--- config.mk ---
export PLATFORM = asap7
export DESIGN_NAME = sram_arb_flat
export DESIGN_NICKNAME = d
export VERILOG_FILES = /design/src/rtl/sram_arb_if.sv /design/src/rtl/sram_arb.sv /design/src/flat_wrapper.sv
export SDC_FILE = /design/constraint.sdc
export NUM_CORES = 1
export LEC_CHECK = 0
export ABC_AREA = 1
export ABC_CLOCK_PERIOD_IN_PS = 940
export BUFFER_PORTS_ARGS = -buffer_cell BUFx2_ASAP7_75t_R
export CAP_MARGIN = 20
export CORE_UTILIZATION = 30
export CORNER = WC
export CTS_BUF_LIST = BUFx8_ASAP7_75t_R
export CTS_CLUSTER_DIAMETER = 10
export DETAILED_ROUTE_END_ITERATION = 8
export PLACE_DENSITY_LB_ADDON = 0.08
export SLEW_MARGIN = 25
export SYNTH_ARGS = -nofsm -noshare
export SYNTH_HDL_FRONTEND = slang
export SYNTH_SLANG_ARGS = --single-unit
--- constraint.sdc ---
# times in ps, capacitances in fF
create_clock -name hclk -period 940 [get_ports hclk]
set_input_delay 188 -clock hclk [delete_from_list [all_inputs] [get_ports hclk]]
set_output_delay 188 -clock hclk [all_outputs]
set_load 10 [all_outputs]
--- src/rtl/sram_arb_if.sv ---
// Requester-side port of the SRAM arbiter: command, lock request, grant and read return.
// The requester drives through master; the arbiter sees slave.
interface sram_arb_if #(
  parameter int AW = 16
);
  logic          req;
  logic [3:0]    wen;
  logic [AW-1:0] addr;
  logic [31:0]   wdata;
  logic          lock;
  logic          gnt;
  logic          rvalid;
  logic [31:0]   rdata;

  modport master (
    output req, wen, addr, wdata, lock,
    input  gnt, rvalid, rdata
  );

  modport slave (
    input  req, wen, addr, wdata, lock,
    output gnt, rvalid, rdata
  );
endinterface

--- src/rtl/sram_arb.sv ---
// Two-port round-robin arbiter with grant locking in front of a single-port 64K x 32 SRAM.
// Latency: grant same cycle; read data 1 cycle after grant, 2 with SRAM_ARB_RDATA_REG_EN defined.
// Backpressure: a requester holds its command until gnt; there is no stall on the read return.
module sram_arb #(
  parameter int AW = 16
) (
  input  logic          hclk,
  input  logic          hreset,
  sram_arb_if.slave     p0,
  sram_arb_if.slave     p1,
  output logic          mem_cen,
  output logic          mem_wen,
  output logic [31:0]   mem_bwen,
  output logic [AW-1:0] mem_a,
  output logic [31:0]   mem_d,
  input  logic [31:0]   mem_q
);

  typedef enum logic [1:0] {
    LK_NONE = 2'd0,
    LK_P0   = 2'd1,
    LK_P1   = 2'd2
  } lock_e;

  typedef struct packed {
    logic [AW-1:0] addr;
    logic [31:0]   wdata;
    logic [3:0]    wen;
  } cmd_t;

  lock_e lock_q;
  lock_e lock_d;
  logic  last_q;
  logic  gnt0;
  logic  gnt1;
  cmd_t  cmd;
  logic  rd_issue;
  logic  rd_vld_q;
  logic  rd_tag_q;
  logic  [31:0] rdata0_q;
  logic  [31:0] rdata1_q;

  // Lock owner state register.
  always_ff @(posedge hclk) begin
    if (hreset) begin
      lock_q <= LK_NONE;
    end else begin
      lock_q <= lock_d;
    end
  end

  // Grant selection and lock next-state. An owner that drops req loses the lock
  // in that same cycle, so the other port is not stalled by an idle owner.
  always_comb begin
    gnt0   = 1'b0;
    gnt1   = 1'b0;
    lock_d = lock_q;
    if (!hreset) begin
      if (lock_q == LK_P0 && p0.req) begin
        gnt0 = 1'b1;
      end else if (lock_q == LK_P1 && p1.req) begin
        gnt1 = 1'b1;
      end else if (p0.req && p1.req) begin
        gnt0 = last_q;
        gnt1 = ~last_q;
      end else begin
        gnt0 = p0.req;
        gnt1 = p1.req;
      end

      if (gnt0) begin
        lock_d = p0.lock ? LK_P0 : LK_NONE;
      end else if (gnt1) begin
        lock_d = p1.lock ? LK_P1 : LK_NONE;
      end else if ((lock_q == LK_P0 && !p0.req) || (lock_q == LK_P1 && !p1.req)) begin
        lock_d = LK_NONE;
      end
    end
  end

  // last_q = 1 means port 1 was granted most recently.
  always_ff @(posedge hclk) begin
    if (hreset) begin
      last_q <= 1'b1;
    end else if (gnt0) begin
      last_q <= 1'b0;
    end else if (gnt1) begin
      last_q <= 1'b1;
    end
  end

  always_comb begin
    cmd = '{addr: p0.addr, wdata: p0.wdata, wen: p0.wen};
    if (gnt1) begin
      cmd = '{addr: p1.addr, wdata: p1.wdata, wen: p1.wen};
    end
  end

  always_comb begin
    mem_cen  = 1'b1;
    mem_wen  = 1'b1;
    mem_bwen = '1;
    mem_a    = '0;
    mem_d    = '0;
    if (gnt0 || gnt1) begin
      mem_cen = 1'b0;
      mem_wen = ~|cmd.wen;
      mem_a   = cmd.addr;
      mem_d   = cmd.wdata;
      for (int k = 0; k < 4; k++) begin
        mem_bwen[8*k +: 8] = {8{~cmd.wen[k]}};
      end
    end
  end

  assign rd_issue = (gnt0 || gnt1) && (cmd.wen == 4'b0000);

  // Read-return tag: which port owns the SRAM output in the next cycle.
  always_ff @(posedge hclk) begin
    if (hreset) begin
      rd_vld_q <= 1'b0;
      rd_tag_q <= 1'b0;
    end else begin
      rd_vld_q <= rd_issue;
      rd_tag_q <= gnt1;
    end
  end

  assign p0.gnt = gnt0;
  assign p1.gnt = gnt1;

`ifdef SRAM_ARB_RDATA_REG_EN
  logic rv_vld_q;
  logic rv_tag_q;

  always_ff @(posedge hclk) begin
    if (hreset) begin
      rv_vld_q <= 1'b0;
      rv_tag_q <= 1'b0;
      rdata0_q <= '0;
      rdata1_q <= '0;
    end else begin
      rv_vld_q <= rd_vld_q;
      rv_tag_q <= rd_tag_q;
      if (rd_vld_q && !rd_tag_q) begin
        rdata0_q <= mem_q;
      end
      if (rd_vld_q && rd_tag_q) begin
        rdata1_q <= mem_q;
      end
    end
  end

  assign p0.rvalid = rv_vld_q && !rv_tag_q && !hreset;
  assign p1.rvalid = rv_vld_q &&  rv_tag_q && !hreset;
  assign p0.rdata  = rdata0_q;
  assign p1.rdata  = rdata1_q;
`else
  logic ret0;
  logic ret1;

  // A read in flight when reset rises is suppressed here and cleared at the edge.
  assign ret0 = rd_vld_q && !rd_tag_q && !hreset;
  assign ret1 = rd_vld_q &&  rd_tag_q && !hreset;

  always_ff @(posedge hclk) begin
    if (hreset) begin
      rdata0_q <= '0;
      rdata1_q <= '0;
    end else begin
      if (ret0) begin
        rdata0_q <= mem_q;
      end
      if (ret1) begin
        rdata1_q <= mem_q;
      end
    end
  end

  assign p0.rvalid = ret0;
  assign p1.rvalid = ret1;
  assign p0.rdata  = ret0 ? mem_q : rdata0_q;
  assign p1.rdata  = ret1 ? mem_q : rdata1_q;
`endif

endmodule

--- src/flat_wrapper.sv ---
// flat-port wrapper written by rule: the top's interface ports become plain ports
module sram_arb_flat 
#(
  parameter int AW = 16
)
  (hclk, hreset, mem_cen, mem_wen, mem_bwen, mem_a, mem_d, mem_q, p0_req, p0_wen, p0_addr, p0_wdata, p0_lock, p0_gnt, p0_rvalid, p0_rdata, p1_req, p1_wen, p1_addr, p1_wdata, p1_lock, p1_gnt, p1_rvalid, p1_rdata);
  sram_arb_if #(.AW(AW)) p0_i ();
  sram_arb_if #(.AW(AW)) p1_i ();
  input  logic hclk;
  input  logic hreset;
  output logic mem_cen;
  output logic mem_wen;
  output logic [31:0] mem_bwen;
  output logic [AW-1:0] mem_a;
  output logic [31:0] mem_d;
  input  logic [31:0] mem_q;
  input wire logic [$bits(p0_i.req)-1:0] p0_req;
  input wire logic [$bits(p0_i.wen)-1:0] p0_wen;
  input wire logic [$bits(p0_i.addr)-1:0] p0_addr;
  input wire logic [$bits(p0_i.wdata)-1:0] p0_wdata;
  input wire logic [$bits(p0_i.lock)-1:0] p0_lock;
  output wire logic [$bits(p0_i.gnt)-1:0] p0_gnt;
  output wire logic [$bits(p0_i.rvalid)-1:0] p0_rvalid;
  output wire logic [$bits(p0_i.rdata)-1:0] p0_rdata;
  input wire logic [$bits(p1_i.req)-1:0] p1_req;
  input wire logic [$bits(p1_i.wen)-1:0] p1_wen;
  input wire logic [$bits(p1_i.addr)-1:0] p1_addr;
  input wire logic [$bits(p1_i.wdata)-1:0] p1_wdata;
  input wire logic [$bits(p1_i.lock)-1:0] p1_lock;
  output wire logic [$bits(p1_i.gnt)-1:0] p1_gnt;
  output wire logic [$bits(p1_i.rvalid)-1:0] p1_rvalid;
  output wire logic [$bits(p1_i.rdata)-1:0] p1_rdata;
  assign p0_i.req = p0_req;
  assign p0_i.wen = p0_wen;
  assign p0_i.addr = p0_addr;
  assign p0_i.wdata = p0_wdata;
  assign p0_i.lock = p0_lock;
  assign p0_gnt = p0_i.gnt;
  assign p0_rvalid = p0_i.rvalid;
  assign p0_rdata = p0_i.rdata;
  assign p1_i.req = p1_req;
  assign p1_i.wen = p1_wen;
  assign p1_i.addr = p1_addr;
  assign p1_i.wdata = p1_wdata;
  assign p1_i.lock = p1_lock;
  assign p1_gnt = p1_i.gnt;
  assign p1_rvalid = p1_i.rvalid;
  assign p1_rdata = p1_i.rdata;
  sram_arb #(.AW(AW)) u_core (.hclk(hclk), .hreset(hreset), .p0(p0_i), .p1(p1_i), .mem_cen(mem_cen), .mem_wen(mem_wen), .mem_bwen(mem_bwen), .mem_a(mem_a), .mem_d(mem_d), .mem_q(mem_q));
endmodule
* Yosys cells after proc, flatten, opt, wreduce, memory -nomap -nowiden *
Index checks and enable logic that the tools add are counted.

cells by class
  equality and inequality tests = 2
  mux-type cells = 25
  bitwise operators = 5
  reduce and logical (&&, ||, !) cells = 21

operators by type and width
  operator                                             number
  2-to-1 mux 32 bit                                    4
  2-to-1 mux 52 bit                                    1
  2-to-1 mux 16 bit                                    1
  2-to-1 mux 1 bit                                     15
  logical AND 1 bit                                    10
  2-to-1 mux 2 bit                                     4
  zero test 1 bit                                      5
  NOT 1 bit                                            5
  zero test 4 bit                                      1
  OR reduction 4 bit                                   1
  nonzero test 3 bit                                   1
  equality test 2 x 1 -> 1 bit, second input constant  1
  equality test 2 bit, second input constant           1
  logical OR 1 bit                                     2
  nonzero test 2 bit                                   1

storage, ports and cells
  flip-flop bits (word level) = 69
  input bits = 142
  output and inout bits = 150
  word-level logic and storage cells = 59

* Longest topological paths before layout *
  depth after elaboration = 10
  mapped depth = 9
  mapped depth without buffers = 8

* Least setup slack after synthesis *
OpenSTA, ideal clock, no wires.

  kind = input -> output
  start = input p0_req
  end = output mem_bwen[10]
  arrival = 573.4 ps
  required time = 752.0 ps
  setup slack = 178.6 ps
  stages on the path = 9
  buffers on the path = 3
  cell sequence = INVx4 NOR2x2 AND2x4 NOR2x2 NAND2x2 BUFx12f BUFx6f AO21x1 BUFx2

on the way
  word-level cells in the longest chain between the ends = 9
  elaborated cells between the ends (all ways) = 16
  those cells by class = mux: 12; bitwise: 1; reduce/logical: 3

RTL lines
  what                           line                RTL
  start: declaration             flat_wrapper.sv:17  input wire logic [$bits(p0_i.req)-1:0] p0_req;
  logical AND 1 bit              sram_arb.sv:63      end else if (p0.req && p1.req) begin
  2-to-1 mux 1 bit               sram_arb.sv:63
  2-to-1 mux 1 bit               sram_arb.sv:61      end else if (lock_q == LK_P1 && p1.req) begin
  2-to-1 mux 1 bit               sram_arb.sv:59      if (lock_q == LK_P0 && p0.req) begin
  2-to-1 mux 1 bit (2 in a row)  sram_arb.sv:58      if (!hreset) begin
  2-to-1 mux 52 bit              sram_arb.sv:94      if (gnt1) begin
  NOT 1 bit                      sram_arb.sv:111     mem_bwen[8*k +: 8] = {8{~cmd.wen[k]}};
  2-to-1 mux 32 bit *            sram_arb.sv:105     if (gnt0 || gnt1) begin
  end: declaration               flat_wrapper.sv:13  output logic [31:0] mem_bwen;

Mark *: on every way between the ends. The rest lies on a longest branch, timed or not. The select of a mux whose other input is x is not followed.

* Worst setup path after layout *
  start = input p0_req
  end = output mem_d[2]

on the way
  word-level cells in the longest chain between the ends = 8
  elaborated cells between the ends (all ways) = 15
  those cells by class = mux: 12; reduce/logical: 3

RTL lines
  what                                                          line                             RTL
  logical AND 1 bit                                             sram_arb.sv:63
  2-to-1 mux 1 bit                                              sram_arb.sv:63
  2-to-1 mux 1 bit                                              sram_arb.sv:61
  2-to-1 mux 1 bit                                              sram_arb.sv:59
  2-to-1 mux 1 bit (2 in a row)                                 sram_arb.sv:58
  2-to-1 mux 52 bit / logical OR 1 bit (equally long branches)  sram_arb.sv:94, sram_arb.sv:105
  2-to-1 mux 32 bit *                                           sram_arb.sv:105
  end: declaration                                              flat_wrapper.sv:15               output logic [31:0] mem_d;

Marked as above.

==> results_dict.tcl <==
set metrics [dict create \
    ant_nets 0 \
    grt_use_m4 0.0621 \
    r2r_setup_slack_ps 523 \
    slew_headroom 0.365 \
    rsz0062_at_grt "false" \
    cts.sinks 69 \
    final_nets 871 \
    die_h_um 16.5 \
    dp_cells 822 \
    grt_max_degree 66 \
    finalNonFillerCells 840 \
    grt_pass1_wl_um 2560 \
    gr-total-overflow 0 \
    busiest_layer "M2" \
    synthesis.nets 626 \
    antennaDiodeCount 0 \
    drtIter0Drc 84 \
    hold_depth 2 \
    rr_startpoint "u_core.lock_q[1]$_SDFFE_PP0P_" \
    cp.arrival_ps 623 \
    tns_ps 0 \
    clock-root-buffer "BUFx8" \
    min_period_over_period 0.863 \
    worstPathRequired_ps 752 \
    die_w_um 16.5 \
    cts_buffer_depth 2 \
    cts_hold_buf 0 \
    crit_fanout 22 \
    die_area_um2 271 \
    ir_drop_uv 603 \
    grtUsagem3 0.132 \
    switching_share 0.371 \
    use_m2 0.138 \
    row_count 53 \
    cts_tree "done" \
    critPathLaunchType "primary input" \
    clock_skew_ps 4.02 \
    hold_violations 0 \
    cellPowerDensity_nw_per_um2 2320 \
    dp_hpwl_um 1410 \
    p_leak_nw 1350 \
    clkTransAtPathRegs_ps 24 \
    seqPwrFrac 0.364 \
    startpoint "p0_req" \
    via_count 4975 \
    dp_slack_ps 131 \
    hp-class "flop to flop" \
    async_flop_share 0 \
    ys_seq_area_frac 0.321 \
    place_congestion 0.603 \
    synth_flop_cell "DFFHQNx1" \
    max_freq_mhz 1230 \
    wl_m3_um 705 \
    avgRoutedWirePerCell_um 2.06 \
    drv_slew 0 \
    internal_power_uw 120 \
    synth_area_per_cell_um2 0.130 \
    grt_pass1_vias 5123 \
    synthToLayoutAreaGrowth_pct 32.1 \
    comb_power_share 0.355 \
    final_area_um2 82.9 \
    h-tree-depth 3 \
    tightestPinTransition_ps 203 \
    grt.total_usage 0.0759 \
    reg2reg_depth 8 \
    power_uw 192 \
    p_clk_frac 0.281 \
    worst_slack_ps 129 \
    numPortBuffers 291 \
    setup_viol 0 \
    whs_ps 126 \
    status "finished, final reports clean" \
    wl_m4_um 281 \
    hp-start "u_core.lock_q[1]$_SDFFE_PP0P_" \
    fin_crit_ps 811 \
    core-area_um2 206 \
    r2r_end "u_core.lock_q[1]$_SDFFE_PP0P_" \
    firstDrtPassIters 4 \
    drt-total-wl_um 1730 \
    m2_length_um 578 \
    numCtsBuffers 9 \
    ys_seq_elements 69 \
    hold_end "u_core.lock_q[0]$_SDFFE_PP0P_" \
    drc_errors 0 \
    layout-drive-gt1-share 0.743 \
    worstSkewPairLatency_ps 76 \
    avgViaCountPerCell 5.92 \
    start_util 0.304 \
    net-switching-power_uw 71.2 \
    path_class "primary input to primary output" \
    synth_area_um2 62.8 \
    yosys.cell_types.count 29 \
    netlist.area_leader.share 0.321 \
    io_pins 292 \
    place_area_um2 80.2 \
    endpoint_kind "primary output" \
    cts_resized 0 \
    synthCells 484 \
    ys_warn_count 1 \
    cts_post_setup_buffers_inserted 0 \
    postLayoutCoreUtil 0.402 \
    ys_top_cells_by_area "DFFHQNx1, OA21x2, NOR2x1, AO21x2, AND2x4" \
    synth_top_area_cell "DFFHQNx1" \
    maxCapViolations 0 \
]
==> layer usage <==
| metal | share of wire | up-vias |
|---|---|---|
| M6 | 0 | 0 |
| M2 | 0.33 | 2411 |
| M3 | 0.41 | 372 |
| M4 | 0.16 | 143 |
| M1 | - | 2049 |
| M7 | 0 | - |
| M5 | 0.096 | 0 |
==> placed cells by master, fill, tap and decap left out, drive strengths merged <==
master  netlist  final
OA21         97     97
DFFHQN       69     69
AO21         71     71
NAND2         9      9
AND2         65     65
INV          19     26
OAI21         8      8
OR5           1      1
AND3          2      2
BUF          66    309
OR3           1      1
NAND3         2      2
NOR3          1      1
NOR2         70     70
AOI21         2      2
AO31          1      1
==> registers in the layout (all words and copies together), names as in the netlist <==
name,count
u_core.lock_q,2
u_core.rd_tag_q,1
u_core.rdata1_q,32
u_core.last_q,1
u_core.rd_vld_q,1
u_core.rdata0_q,32
==> cells by family (layout without fill, tap and decap cells) <==
logic type	Yosys count	in the layout	synth area share
AO/OA/AOI/OAI	179	179	0.292
AND/OR/NAND/NOR	151	151	0.251
buffers and inverters	85	335	0.137
flip-flops	69	69	0.321
==> synthesized netlist by cell type (5+ instances only) <==
master,n
AND2x2,32
OA21x2,97
AO21x2,56
BUFx12f,12
BUFx2,41
INVx1,14
BUFx6f,5
AO21x1,15
BUFx3,7
NAND2x1,7
OAI21x1,8
AND2x4,33
DFFHQNx1,69
NOR2x1,68
==> area by class of cell <==
cell class	count	area, um^2
clock inverter	7	0.510
tap	106	3.09
inverter	19	1.02
multi-input combinational	330	34.1
clock buffer	9	1.57
fill	1094	123
timing repair buffer	300	22.5
sequential	69	20.1
==> power groups by stage <==
stage | Sequential [mW] | Combinational [mW] | Clock (mW)
after global placement | 0.0722 | 0.0684 | 0
after CTS | 0.0699 | 0.0685 | 0.0552
after global routing | 0.0699 | 0.0702 | 0.0574
after floorplan | 0.0722 | 0.0551 | 0
after detailed placement | 0.0722 | 0.0684 | 0
final | 0.0699 | 0.0682 | 0.0540
==> critical path, cell delays in order <==
cell and delay (ps):
BUFx2 32, INVx4 21, NOR2x2 24, AND2x4 35, NOR2x2 23, NAND2x2 53, BUFx2 92, OA21x2 55
OA21x2 32, BUFx2 58
==> worst max-delay path by stage <==
stage | slack, ps | endpoint
after floorplan | 179 | mem_bwen[10]
after global placement | 136 | mem_d[19]
after detailed placement | 131 | mem_d[6]
after CTS | 130 | mem_d[2]
after global routing | 112 | mem_a[15]
final | 129 | mem_d[2]
No activity file was read; power rests on OpenSTA's default activity.
